$ cat config.mk
export PLATFORM = ihp-sg13g2
export DESIGN_NAME = flex_counter_2d
export DESIGN_NICKNAME = d
export VERILOG_FILES = /design/src/rtl/flex_counter_2d.sv
export SDC_FILE = /design/constraint.sdc
export NUM_CORES = 1
export LEC_CHECK = 0
export ABC_AREA = 0
export BUFFER_PORTS_ARGS = -buffer_cell sg13g2_buf_2
export CORE_AREA = 20 20 144 147
export DETAILED_ROUTE_END_ITERATION = 8
export DIE_AREA = 0 0 164 167
export SLEW_MARGIN = 40
export SYNTH_ARGS = -nofsm -noshare
export SYNTH_HDL_FRONTEND = slang
export SYNTH_SLANG_ARGS = --single-unit
$ cat constraint.sdc
create_clock -name clk -period 2.6 [get_ports clk]
set_clock_uncertainty 0.05 [all_clocks]
set_input_delay 0.13 -clock clk [delete_from_list [all_inputs] [get_ports clk]]
set_output_delay 0.13 -clock clk [all_outputs]
set_load 0.005 [all_outputs]
$ cat src/rtl/flex_counter_2d.sv
// Two-dimensional raster counter: column counter cascaded into a row counter,
// with run-time wrap values, preload, one-shot halt and a frame-done pulse.
module flex_counter_2d #(
    parameter int COL_BITS = 10,
    parameter int ROW_BITS = 10
) (
    input  logic                clk,
    input  logic                rst,
    input  logic                clear,
    input  logic                count_enable,
    input  logic                one_shot,
    input  logic [COL_BITS-1:0] col_rollover_val,
    input  logic [ROW_BITS-1:0] row_rollover_val,
    input  logic                load_en,
    input  logic [COL_BITS-1:0] load_col,
    input  logic [ROW_BITS-1:0] load_row,
    output logic [COL_BITS-1:0] col_out,
    output logic [ROW_BITS-1:0] row_out,
    output logic                col_rollover_flag,
    output logic                row_rollover_flag,
    output logic                frame_done,
    output logic                halted
);

    localparam logic [0:0] RUN  = 1'b0;
    localparam logic [0:0] HALT = 1'b1;

    logic [0:0]          state;
    logic [0:0]          state_next;
    logic [COL_BITS-1:0] col_next;
    logic [ROW_BITS-1:0] row_next;
    logic                col_flag_next;
    logic                row_flag_next;
    logic                frame_done_next;
    logic                col_last;
    logic                row_last;

    // >= so out-of-range preloads end the line/frame at once
    assign col_last = (col_out >= col_rollover_val);
    assign row_last = (row_out >= row_rollover_val);

    always_comb begin
        col_next        = col_out;
        row_next        = row_out;
        state_next      = state;
        frame_done_next = 1'b0;
        if (clear) begin
            col_next   = '0;
            row_next   = '0;
            state_next = RUN;
        end else if (load_en) begin
            col_next   = load_col;
            row_next   = load_row;
            state_next = RUN;
        end else if (count_enable && (state == RUN)) begin
            if (!col_last) begin
                col_next = col_out + 1'b1;
            end else if (!row_last) begin
                col_next = '0;
                row_next = row_out + 1'b1;
            end else begin
                frame_done_next = 1'b1;
                if (one_shot) begin
                    state_next = HALT;
                end else begin
                    col_next = '0;
                    row_next = '0;
                end
            end
        end
    end

    // Flags track the next counter values so they line up with col_out/row_out
    always_comb begin
        col_flag_next = 1'b0;
        row_flag_next = 1'b0;
        if (!clear) begin
            col_flag_next = (col_next >= col_rollover_val);
            row_flag_next = (row_next >= row_rollover_val);
        end
    end

    always_ff @(posedge clk) begin
        if (rst) begin
            col_out           <= '0;
            row_out           <= '0;
            col_rollover_flag <= 1'b0;
            row_rollover_flag <= 1'b0;
            frame_done        <= 1'b0;
            state             <= RUN;
        end else begin
            col_out           <= col_next;
            row_out           <= row_next;
            col_rollover_flag <= col_flag_next;
            row_rollover_flag <= row_flag_next;
            frame_done        <= frame_done_next;
            state             <= state_next;
        end
    end

    assign halted = (state == HALT);

endmodule

==> results of run 1 <==
==> power groups by stage <==
stage / Clock (mW) / Sequential [mW] / Combinational, mW
4_1_cts: 0.174 / 0.523 / 0.178
3_5_place_dp: 0 / 0.531 / 0.177
2_1_floorplan: 0 / 0.528 / 0.106
3_3_place_gp: 0 / 0.530 / 0.175
6_report: 0.168 / 0.523 / 0.179
5_1_grt: 0.190 / 0.524 / 0.197
==> area by class of cell <==
class / count / area [um^2] / share of cell area (%)
Sequential cell: 24 / 1180 / 21.8
Clock buffer: 5 / 72.6 / 1.35
Tie cell: 24 / 174 / 3.23
Multi-Input combinational cell: 308 / 3030 / 56.3
Timing Repair Buffer: 90 / 780 / 14.5
Inverter: 28 / 152 / 2.83
==> layer usage <==
metal   part of all wire, %  vias to the layer above
Metal1                    -                     1558
Metal2                   53                     1339
Metal3                   44                       78
Metal4                  2.8                        0
Metal5                    0                        -
==> metrics by stage <==
stage	total power, mW	std cells	instance area [um^2]	utilization, %
after CTS	0.874	479	5390	36.0
after global routing	0.911	479	5390	36.0
final	0.870	479	5390	36.0
after global placement	0.704	474	5310	35.5
after detailed placement	0.708	474	5310	35.5
after floorplan	0.634	399	4690	-
==> state kept, by name, summed over array words and instances, names as in the netlist <==
signal and cells:
col_rollover_flag 1, row_out 10, halted 1, col_out 10, frame_done 1, row_rollover_flag 1
==> worst max-delay path: stages, from the launching register on <==
cell	delay, ns
dfrbpq_1	0.25
nor2b_1	0.19
a21o_1	0.14
o21ai_1	0.13
and2_2	0.16
a221oi_1	0.29
buf_2	0.20
nor4_1	0.07
or3_1	0.18
o21ai_1	0.14
o21ai_1	0.10
a21o_1	0.13
a221oi_1	0.13
o21ai_1	0.10
nand3_1	0.05
==> path summary, 6_finish.rpt <==
path | cells past startpoint | from | end
min reg2reg | 2 | halted$_SDFFE_PP0P_ | halted$_SDFFE_PP0P_
min | 2 | rst | row_out[4]$_SDFF_PP0_
max reg2reg | 14 | col_out[8]$_SDFF_PP0_ | col_rollover_flag$_SDFF_PP0_
max | 14 | col_out[8]$_SDFF_PP0_ | col_rollover_flag$_SDFF_PP0_
==> cell usage after synthesis <==
cell       n  area [um^2]
a21o_1    15          191
a21oi_1   29          263
a21oi_2    2         29.0
a221oi_1  26          377
a22oi_1    8         86.8
and2_1     5         45.4
and2_2     1         10.9
and3_1     5         63.5
and4_1     2         29.0
buf_1     10         72.6
buf_2      2         18.1
buf_4      1         14.5
buf_8      2         47.2
dfrbpq_1  24         1180
inv_1     28          152
nand2_1   19          138
nand2_2    1         10.9
nand2b_1  13          118
nand2b_2   1         14.5
nand3_1   13          118
nand3b_1   2         25.4
nand4_1    3         32.7
nor2_1    53          385
nor2_2     1         10.9
nor2b_1   17          154
nor2b_2    3         38.1
nor3_1    18          163
nor4_1    11          120
nor4_2     1         21.8
o21ai_1   40          363
or2_1      8         72.6
or3_1      5         63.5
or3_2      1         14.5
tiehi      1         7.26
xnor2_1    3         43.5
xor2_1     2         29.0
==> cells by family (layout without fill, tap and decap cells) <==
logic type,count (synthesis),count (layout),synth area share [%]
AND/OR/NAND/NOR,183,183,36.5
AO/OA/AOI/OAI,120,120,29.0
buffers and inverters,43,123,6.74
flip-flops,24,24,26.0
XOR/XNOR,5,5,1.61
other,1,24,0.161
==> impl_metrics.py, run 1 <==
metrics = {
    "sta": {
        "post-route-worst-setup-slack_ns": 0.188,
        "unrepaired_setup_endpoints_after_global_routing": "no",
        "slew_violations": 0,
        "fin_setup_tns_ns": 0,
        "hold_violations": 0,
        "max_clock_freq_mhz": 415,
        "final.hold.worst_slack_ns": 0.0454,
        "worst_slew_margin_rel_pct": 85.8,
        "drv_fanout": 0,
        "finalCriticalPeriod_ns": 2.41,
        "transition_time_at_the_pin_with_the_least_slew_margin_ns": 0.357,
        "setup_violations": 0,
        "layout_worst_path_cycle_share_pct": 92.8,
    },
    "routing": {
        "final_ant_viol_nets": 0,
        "metal3_length_mm": 5.58,
        "route.detailed.drc": 0,
        "first_iter_violations": 172,
        "via_per_inst": 6.21,
        "drt_wl_total_mm": 12.6,
        "dr_total_vias": 2975,
        "drt_first_pass_iters": 4,
        "drt-metal2-wl_mm": 6.66,
        "route.metal4.wl_um": 349,
        "mean_routed_wirelength_per_cell_um": 26.3,
    },
    "power_and_ir_drop": {
        "seq_power_share_pct": 60.2,
        "vdd_ir_drop_max_mv": 2.32,
        "combinationalPowerShare_pct": 20.6,
        "swShare_pct": 24.2,
        "p_switching_mw": 0.211,
        "power-per-cell-area_mw_per_mm2": 161,
        "power_report.internal_total_mw": 0.658,
        "pwr-share-clk_pct": 19.3,
        "leakage_nw": 608,
    },
    "floorplanning": {
        "die_height_um": 167,
        "top_ports": 70,
        "standard_cell_rows": 32,
        "floorplan.tapcells": 0,
        "core_area_mm2": 0.0150,
        "die_width_um": 164,
        "design.die.area_mm2": 0.0274,
        "initial_util_pct": 30.2,
    },
    "synthesis": {
        "synth_cells": 376,
        "synth_seq_cells": 24,
        "syn_area_per_cell_um2": 12.0,
        "sequential_to_total_area_share_from_yosys_stat_pct": 26.0,
        "ys.warnings.count": 1,
        "post_synth_num_cell_types": 36,
        "netlist_area_mm2": 0.00452,
    },
    "global_routing": {
        "grt_pass1_wl_mm": 19.0,
        "grt.metal4_usage_pct": 0.0324,
        "grt_antenna_before_repair": 0,
        "grt_metal3_use_pct": 9.76,
        "grt_max_degree": 9,
        "number_of_global_route_vias_before_repair": 2938,
        "groute.usage.overall_pct": 5.99,
        "grt_most_used_layer": "Metal2",
        "globalRoutemetal2Util_pct": 14.6,
        "globalRouteOverflowTotal": 0,
    },
    "setup_path": {
        "setup.reg_to_reg.worst_slack_ns": 0.19,
        "startpoint_class_of_the_critical_path": "register",
        "criticalPathCategory": "reg -> reg",
        "sort_of_element_at_the_end_of_the_critical_path": "register",
        "critPathRequiredTime_ns": 2.63,
        "worst_path_maximum_fanout": 7,
        "timing.critical_path.arrival_ns": 2.44,
    },
    "cts": {
        "clkSinkCount": 24,
        "htree_levels": 2,
        "clkLatencyLatePin_ns": 0.20,
        "cts-buffers-inserted": 5,
        "ctsHoldBuffers": 0,
        "clkTransAtPathRegs_ns": 0.05,
        "maximum_clock_insertion_buffer_count": 2,
        "cts_root_buf": "buf_4",
        "cts_setup_buffers": 0,
        "post_cts_resize_count": 0,
        "tritoncts": "done",
    },
    "layout": {
        "number_of_nets_in_the_layout": 527,
        "area_growth_syn_to_layout_pct": 19.2,
        "fillers": 1045,
        "most_frequent_cells_in_the_layout": "70 x buf_2, 53 x nor2_1, 40 x o21ai_1, 29 x a21oi_1, 28 x inv_1",
        "number_of_diodes": 0,
        "final_layout_size_suffix_gt1_share_pct": 18.0,
        "leading_cell_type_in_the_layout_fill_and_taps_excluded": "buf_2",
    },
    "placement": {
        "place.gp.congestion": 0.519,
        "pre_cts_ws_ns": 0.244,
        "dp_hpwl_mm": 10.5,
        "io_buffer_count": 69,
    },
    "run_status": {
        "outcome": "finished, final reports clean",
    },
    "worst_hold_path": {
        "hp-class": "in -> reg",
    },
    "run": {
        "max-cap-violations": 0,
    },
}
Power figures use the tool's default switching activity.
==> run 2: changes to the inputs <==
--- a/config.mk
+++ b/config.mk
@@ -10,6 +10,7 @@
 export CORE_AREA = 20 20 144 147
 export DETAILED_ROUTE_END_ITERATION = 8
 export DIE_AREA = 0 0 164 167
+export REMOVE_ABC_BUFFERS = 1
 export SLEW_MARGIN = 40
 export SYNTH_ARGS = -nofsm -noshare
 export SYNTH_HDL_FRONTEND = slang
==> run 2 against run 1 <==
Effect of this change: global-route usage about the same; cell area up 0.57%; cell count is 0.84% higher; wire length up 0.33%; first-iteration DRC count fell by 17%; critical path depth stayed put; worst hold slack better by 0.0012 ns; via count grew 1.3%; power fell by 0.91%; critical path type unchanged; highest routed layer unchanged.
==> impl_metrics.py, run 2 (synthesized netlist as in run 1, its figures left out) <==
metrics = {
    "run_status": {
        "outcome": "finished, final reports clean",
    },
    "routing": {
        "first_iter_violations": 142,
        "highest_layer": "Metal4",
        "metal3_length_mm": 5.63,
        "route.metal4.wl_um": 484,
        "final_ant_viol_nets": 0,
        "dr_total_vias": 3014,
        "via_per_inst": 6.24,
        "drt-metal2-wl_mm": 6.51,
        "drt_first_pass_iters": 4,
        "route.detailed.drc": 0,
        "mean_routed_wirelength_per_cell_um": 26.1,
        "drt_wl_total_mm": 12.6,
    },
    "floorplanning": {
        "die_height_um": 167,
        "design.die.area_mm2": 0.0274,
        "top_ports": 70,
        "initial_util_pct": 30.2,
        "die_width_um": 164,
        "standard_cell_rows": 32,
        "floorplan.tapcells": 0,
        "core_area_mm2": 0.0150,
    },
    "sta": {
        "layout_worst_path_cycle_share_pct": 90.2,
        "finalCriticalPeriod_ns": 2.34,
        "setup_violations": 0,
        "worst_slew_margin_rel_pct": 85.1,
        "slew_violations": 0,
        "max_clock_freq_mhz": 427,
        "fin_setup_tns_ns": 0,
        "transition_time_at_the_pin_with_the_least_slew_margin_ns": 0.375,
        "unrepaired_setup_endpoints_after_global_routing": "no",
        "drv_fanout": 0,
        "hold_violations": 0,
    },
    "power_and_ir_drop": {
        "p_total_mw": 0.862,
        "seq_power_share_pct": 60.7,
        "pwr-share-clk_pct": 18.6,
        "swShare_pct": 23.5,
        "combinationalPowerShare_pct": 20.7,
        "power_report.internal_total_mw": 0.659,
        "power-per-cell-area_mw_per_mm2": 159,
        "vdd_ir_drop_max_mv": 2.06,
        "p_switching_mw": 0.203,
        "leakage_nw": 607,
    },
    "cts": {
        "cts-buffers-inserted": 5,
        "tritoncts": "done",
        "ctsHoldBuffers": 0,
        "htree_levels": 2,
        "maximum_clock_insertion_buffer_count": 2,
        "clkSinkCount": 24,
        "cts_root_buf": "buf_4",
        "clkLatencyLatePin_ns": 0.20,
        "clkTransAtPathRegs_ns": 0.05,
    },
    "placement": {
        "io_buffer_count": 69,
        "dp_hpwl_mm": 10.3,
        "post-place-cells": 472,
        "place.gp.congestion": 0.513,
    },
    "layout": {
        "register_area_mm2": 0.00118,
        "number_of_diodes": 0,
        "instances_no_fill": 483,
        "most_frequent_cells_in_the_layout": "71 x buf_2, 53 x nor2_1, 40 x o21ai_1, 29 x a21oi_1, 28 x inv_1",
        "top_regs": "col_out: 10 flops, row_out: 10 flops",
        "fillers": 1040,
        "area_growth_syn_to_layout_pct": 19.9,
        "final_layout_size_suffix_gt1_share_pct": 18.0,
        "multi_input_area_mm2": 0.00303,
        "leading_cell_type_in_the_layout_fill_and_taps_excluded": "buf_2",
        "number_of_nets_in_the_layout": 531,
    },
    "global_routing": {
        "globalRouteOverflowTotal": 0,
        "grt_max_degree": 9,
        "number_of_global_route_vias_before_repair": 2966,
        "grt_pass1_wl_mm": 19.1,
        "grt_antenna_before_repair": 0,
        "groute.usage.overall_pct": 6.04,
    },
    "setup_path": {
        "worst_path_maximum_fanout": 6,
        "sort_of_element_at_the_end_of_the_critical_path": "register",
        "critPathRequiredTime_ns": 2.63,
        "timing.critical_path.arrival_ns": 2.38,
        "startpoint_class_of_the_critical_path": "register",
        "criticalPathCategory": "reg -> reg",
    },
    "worst_hold_path": {
        "hp-class": "in -> reg",
    },
    "run": {
        "max-cap-violations": 0,
    },
}
==> run 2: cell count changes in the layout (fill, tap and decap cells not counted), sizes merged <==
cell  change
buf       +4
==> run 2: per-layer routing <==
layer,up-vias,global-route usage (%)
Metal1,1571,-
Metal2,1351,14.8
Metal3,92,9.72
Metal4,0,0.0973
Metal5,-,0
==> run 2: path summary, 6_finish.rpt <==
path / slack [ns] / endpoint / start / cells past startpoint
worst max-delay path: 0.26 / row_rollover_flag$_SDFF_PP0_ / col_out[3]$_SDFF_PP0_ / 14
worst min-delay path: 0.05 / row_out[4]$_SDFF_PP0_ / rst / 2
worst max register to register: 0.26 / row_rollover_flag$_SDFF_PP0_ / col_out[3]$_SDFF_PP0_ / 14
worst min register to register: 0.28 / halted$_SDFFE_PP0P_ / halted$_SDFFE_PP0P_ / 2
==> run 2: cell type report <==
cell class,count,share of cell area (%)
Clock buffer,5,1.34
Inverter,28,2.81
Multi-Input combinational cell,308,56.0
Sequential cell,24,21.7
Tie cell,24,3.22
Timing Repair Buffer,94,15.0
==> run 2: power groups by stage <==
stage | clock, mW | combinational, mW | sequential (mW)
after floorplan | 0 | 0.0960 | 0.528
after global placement | 0 | 0.174 | 0.530
after detailed placement | 0 | 0.176 | 0.530
after CTS | 0.167 | 0.177 | 0.523
after global routing | 0.182 | 0.199 | 0.524
final | 0.160 | 0.179 | 0.523
==> run 2: per-stage QoR <==
stage          hold slack [ns]  utilization, %  cell area, um^2  setup WS [ns]
2_1_floorplan            0.133               -             4530          0.468
3_3_place_gp             0.248            35.4             5300          0.316
3_5_place_dp             0.252            35.4             5300          0.212
4_1_cts                 0.0380            35.9             5370          0.174
5_1_grt                 0.0424            36.2             5420         0.0561
6_report                0.0466            36.2             5420          0.256
==> run 2: critical path, cell delays in order (launching register included) <==
cell,delay [ns]
dfrbpq_1,0.22
inv_1,0.11
a221oi_1,0.16
a221oi_1,0.13
or2_1,0.20
a21oi_2,0.13
buf_2,0.14
nand3_1,0.11
nor4_1,0.13
a221oi_1,0.14
nor4_1,0.20
o21ai_1,0.12
and2_1,0.10
a221oi_1,0.15
a21o_1,0.13
==> run 2: timing repair <==
action / 4_1_cts / 5_1_grt
setup buffers: 0 / 6
gates resized for setup: 0 / 0
endpoints found under the hold margin: 0 / 0
setup endpoints to repair: 0 / 1
==> run 3: changes to the inputs <==
--- a/config.mk
+++ b/config.mk
@@ -7,9 +7,12 @@
 export LEC_CHECK = 0
 export ABC_AREA = 0
 export BUFFER_PORTS_ARGS = -buffer_cell sg13g2_buf_2
-export CORE_AREA = 20 20 144 147
+export CELL_PAD_IN_SITES_DETAIL_PLACEMENT = 1
+export CELL_PAD_IN_SITES_GLOBAL_PLACEMENT = 1
+export CORE_AREA = 20 20 126 129
 export DETAILED_ROUTE_END_ITERATION = 8
-export DIE_AREA = 0 0 164 167
+export DIE_AREA = 0 0 146 149
+export PLACE_DENSITY_LB_ADDON = 0.1
 export REMOVE_ABC_BUFFERS = 1
 export SLEW_MARGIN = 40
 export SYNTH_ARGS = -nofsm -noshare
==> run 3 against run 2 <==
Effect of this change: utilization grew 13 points; critical path depth increased by 1; combinational power hardly changed; critical path type unchanged; critical endpoint unchanged.
==> impl_metrics.py, run 3 (synthesized netlist as in run 1, its figures left out) <==
metrics = {
    "power_and_ir_drop": {
        "pwr-share-clk_pct": 18.6,
        "seq_power_share_pct": 60.4,
        "combinationalPowerShare_pct": 21.0,
        "vdd_ir_drop_max_mv": 2.31,
        "power_report.internal_total_mw": 0.660,
        "swShare_pct": 23.8,
        "leakage_nw": 326,
        "power-per-cell-area_mw_per_mm2": 159,
        "p_switching_mw": 0.206,
    },
    "worst_hold_path": {
        "min_delay_worst_endpoint": "row_out[4]$_SDFF_PP0_",
        "hold_path_depth": 2,
        "holdCritStartpoint": "rst",
        "hp-class": "in -> reg",
    },
    "sta": {
        "slew_violations": 0,
        "worst_slew_margin_rel_pct": 87.9,
        "setup_violations": 0,
        "hold_violations": 0,
        "unrepaired_setup_endpoints_after_global_routing": "no",
        "layout_worst_path_cycle_share_pct": 91.7,
        "post-route-worst-setup-slack_ns": 0.215,
        "drv_fanout": 0,
        "finalCriticalPeriod_ns": 2.39,
        "max_clock_freq_mhz": 419,
        "transition_time_at_the_pin_with_the_least_slew_margin_ns": 0.304,
        "final.hold.worst_slack_ns": 0.0471,
        "fin_setup_tns_ns": 0,
    },
    "routing": {
        "first_iter_violations": 252,
        "route.detailed.drc": 0,
        "drt-metal2-wl_mm": 7.23,
        "drt_first_pass_iters": 4,
        "final_ant_viol_nets": 0,
        "via_per_inst": 6.08,
        "dr_total_vias": 2949,
        "drt_wl_total_mm": 12.8,
        "mean_routed_wirelength_per_cell_um": 26.4,
        "metal3_length_mm": 5.35,
        "route.metal4.wl_um": 218,
    },
    "layout": {
        "number_of_nets_in_the_layout": 533,
        "postLayoutCellArea_mm2": 0.00544,
        "top_regs": "col_out: 10 flops, row_out: 10 flops",
        "most_frequent_cells_in_the_layout": "71 x buf_2, 53 x nor2_1, 40 x o21ai_1, 29 x a21oi_1, 28 x inv_1",
        "number_of_diodes": 0,
        "area_growth_syn_to_layout_pct": 20.4,
        "leading_cell_type_in_the_layout_fill_and_taps_excluded": "buf_2",
        "final_layout_size_suffix_gt1_share_pct": 18.1,
        "instances_no_fill": 485,
    },
    "floorplanning": {
        "design.die.area_mm2": 0.0218,
        "die_height_um": 149,
        "floorplan.tapcells": 0,
        "die_width_um": 146,
        "standard_cell_rows": 28,
        "top_ports": 70,
        "initial_util_pct": 40.4,
        "core_area_mm2": 0.0112,
    },
    "setup_path": {
        "sort_of_element_at_the_end_of_the_critical_path": "register",
        "criticalPathCategory": "reg -> reg",
        "setup.reg_to_reg.worst_slack_ns": 0.21,
        "critPathRequiredTime_ns": 2.63,
        "critical_path.cell_chain": "inv_1, a221oi_1, a221oi_1, or2_1, a21oi_2, buf_4, nand3_1, nor4_1, a221oi_1, buf_2, nor4_1, o21ai_1, and2_1, a221oi_1, a21o_1",
        "r2r_end": "row_rollover_flag$_SDFF_PP0_",
        "timing.critical_path.arrival_ns": 2.42,
        "worst_path_slowest_cell": "dfrbpq_1",
        "crit_start": "col_out[3]$_SDFF_PP0_",
        "path_common_cell": "a221oi_1",
        "reg2reg_from": "col_out[3]$_SDFF_PP0_",
        "worstRegToRegCells": 15,
        "timing.critical_path.slowest_cell_delay_ns": 0.23,
        "worst_path_maximum_fanout": 8,
        "startpoint_class_of_the_critical_path": "register",
    },
    "global_routing": {
        "grt_antenna_before_repair": 0,
        "groute.usage.overall_pct": 7.98,
        "globalRouteOverflowTotal": 0,
        "grt_max_degree": 9,
        "number_of_global_route_vias_before_repair": 3039,
        "grt_pass1_wl_mm": 19.9,
    },
    "cts": {
        "cts-buffers-inserted": 5,
        "clkSinkCount": 24,
        "ctsHoldBuffers": 0,
        "clkTransAtPathRegs_ns": 0.05,
        "cts_root_buf": "buf_4",
        "tritoncts": "done",
        "clkLatencyLatePin_ns": 0.20,
        "htree_levels": 2,
        "maximum_clock_insertion_buffer_count": 2,
    },
    "placement": {
        "placed_cell_area_mm2": 0.00532,
        "io_buffer_count": 69,
        "post-place-cells": 474,
        "place.gp.congestion": 0.503,
        "pre_cts_ws_ns": 0.214,
        "dp_hpwl_mm": 10.7,
    },
    "run_status": {
        "outcome": "finished, final reports clean",
    },
    "run": {
        "max-cap-violations": 0,
    },
}
-- run 3: worst max-delay path, delay by kind of cell, from the launching register on --
family,cells,cell delay (ns)
buffers and inverters,3,0.41
DFF,1,0.23
and+or+nand+nor,5,0.65
AOI/OAI and AO/OA,7,0.94
-- run 3: repair_timing --
item                                    in CTS  in global routing
setup buffers                                0                  6
gates resized for setup                      0                  0
endpoints found under the setup margin       0                  1
-- run 3: stage by stage --
stage                     total power [mW]  utilization (%)
final                                0.866             48.7
after global routing                 0.910             48.7
after CTS                            0.872             48.3
after detailed placement             0.711             47.6
after global placement               0.707             47.6
after floorplan                      0.625                -
-- run 3: routing by layer --
layer / part of all wire [%] / track usage, %
Metal2: 56 / 21.5
Metal3: 42 / 11.8
Metal4: 1.7 / 0
Metal5: 0 / 0
-- run 3: worst max-delay path by stage --
| stage | end |
|---|---|
| 4_1_cts | row_rollover_flag$_SDFF_PP0_ |
| 6_report | row_rollover_flag$_SDFF_PP0_ |
| 5_1_grt | row_rollover_flag$_SDFF_PP0_ |
| 2_1_floorplan | col_rollover_flag$_SDFF_PP0_ |
| 3_5_place_dp | row_rollover_flag$_SDFF_PP0_ |
| 3_3_place_gp | col_rollover_flag$_SDFF_PP0_ |
-- run 3: power groups by stage --
stage	registers, mW	logic, mW	clock network [mW]
global route	0.524	0.202	0.183
global placement	0.530	0.176	0
CTS	0.523	0.181	0.168
finish	0.524	0.182	0.161
floorplan	0.528	0.0960	0
detailed placement	0.531	0.180	0
-- run 3: cell type report --
type                       instances  area, um^2
fill                             888        5740
multi-input combinational        308        3030
sequential                        24        1180
timing repair buffer              96         833
tie                               24         174
inverter                          28         152
clock buffer                       5        72.6
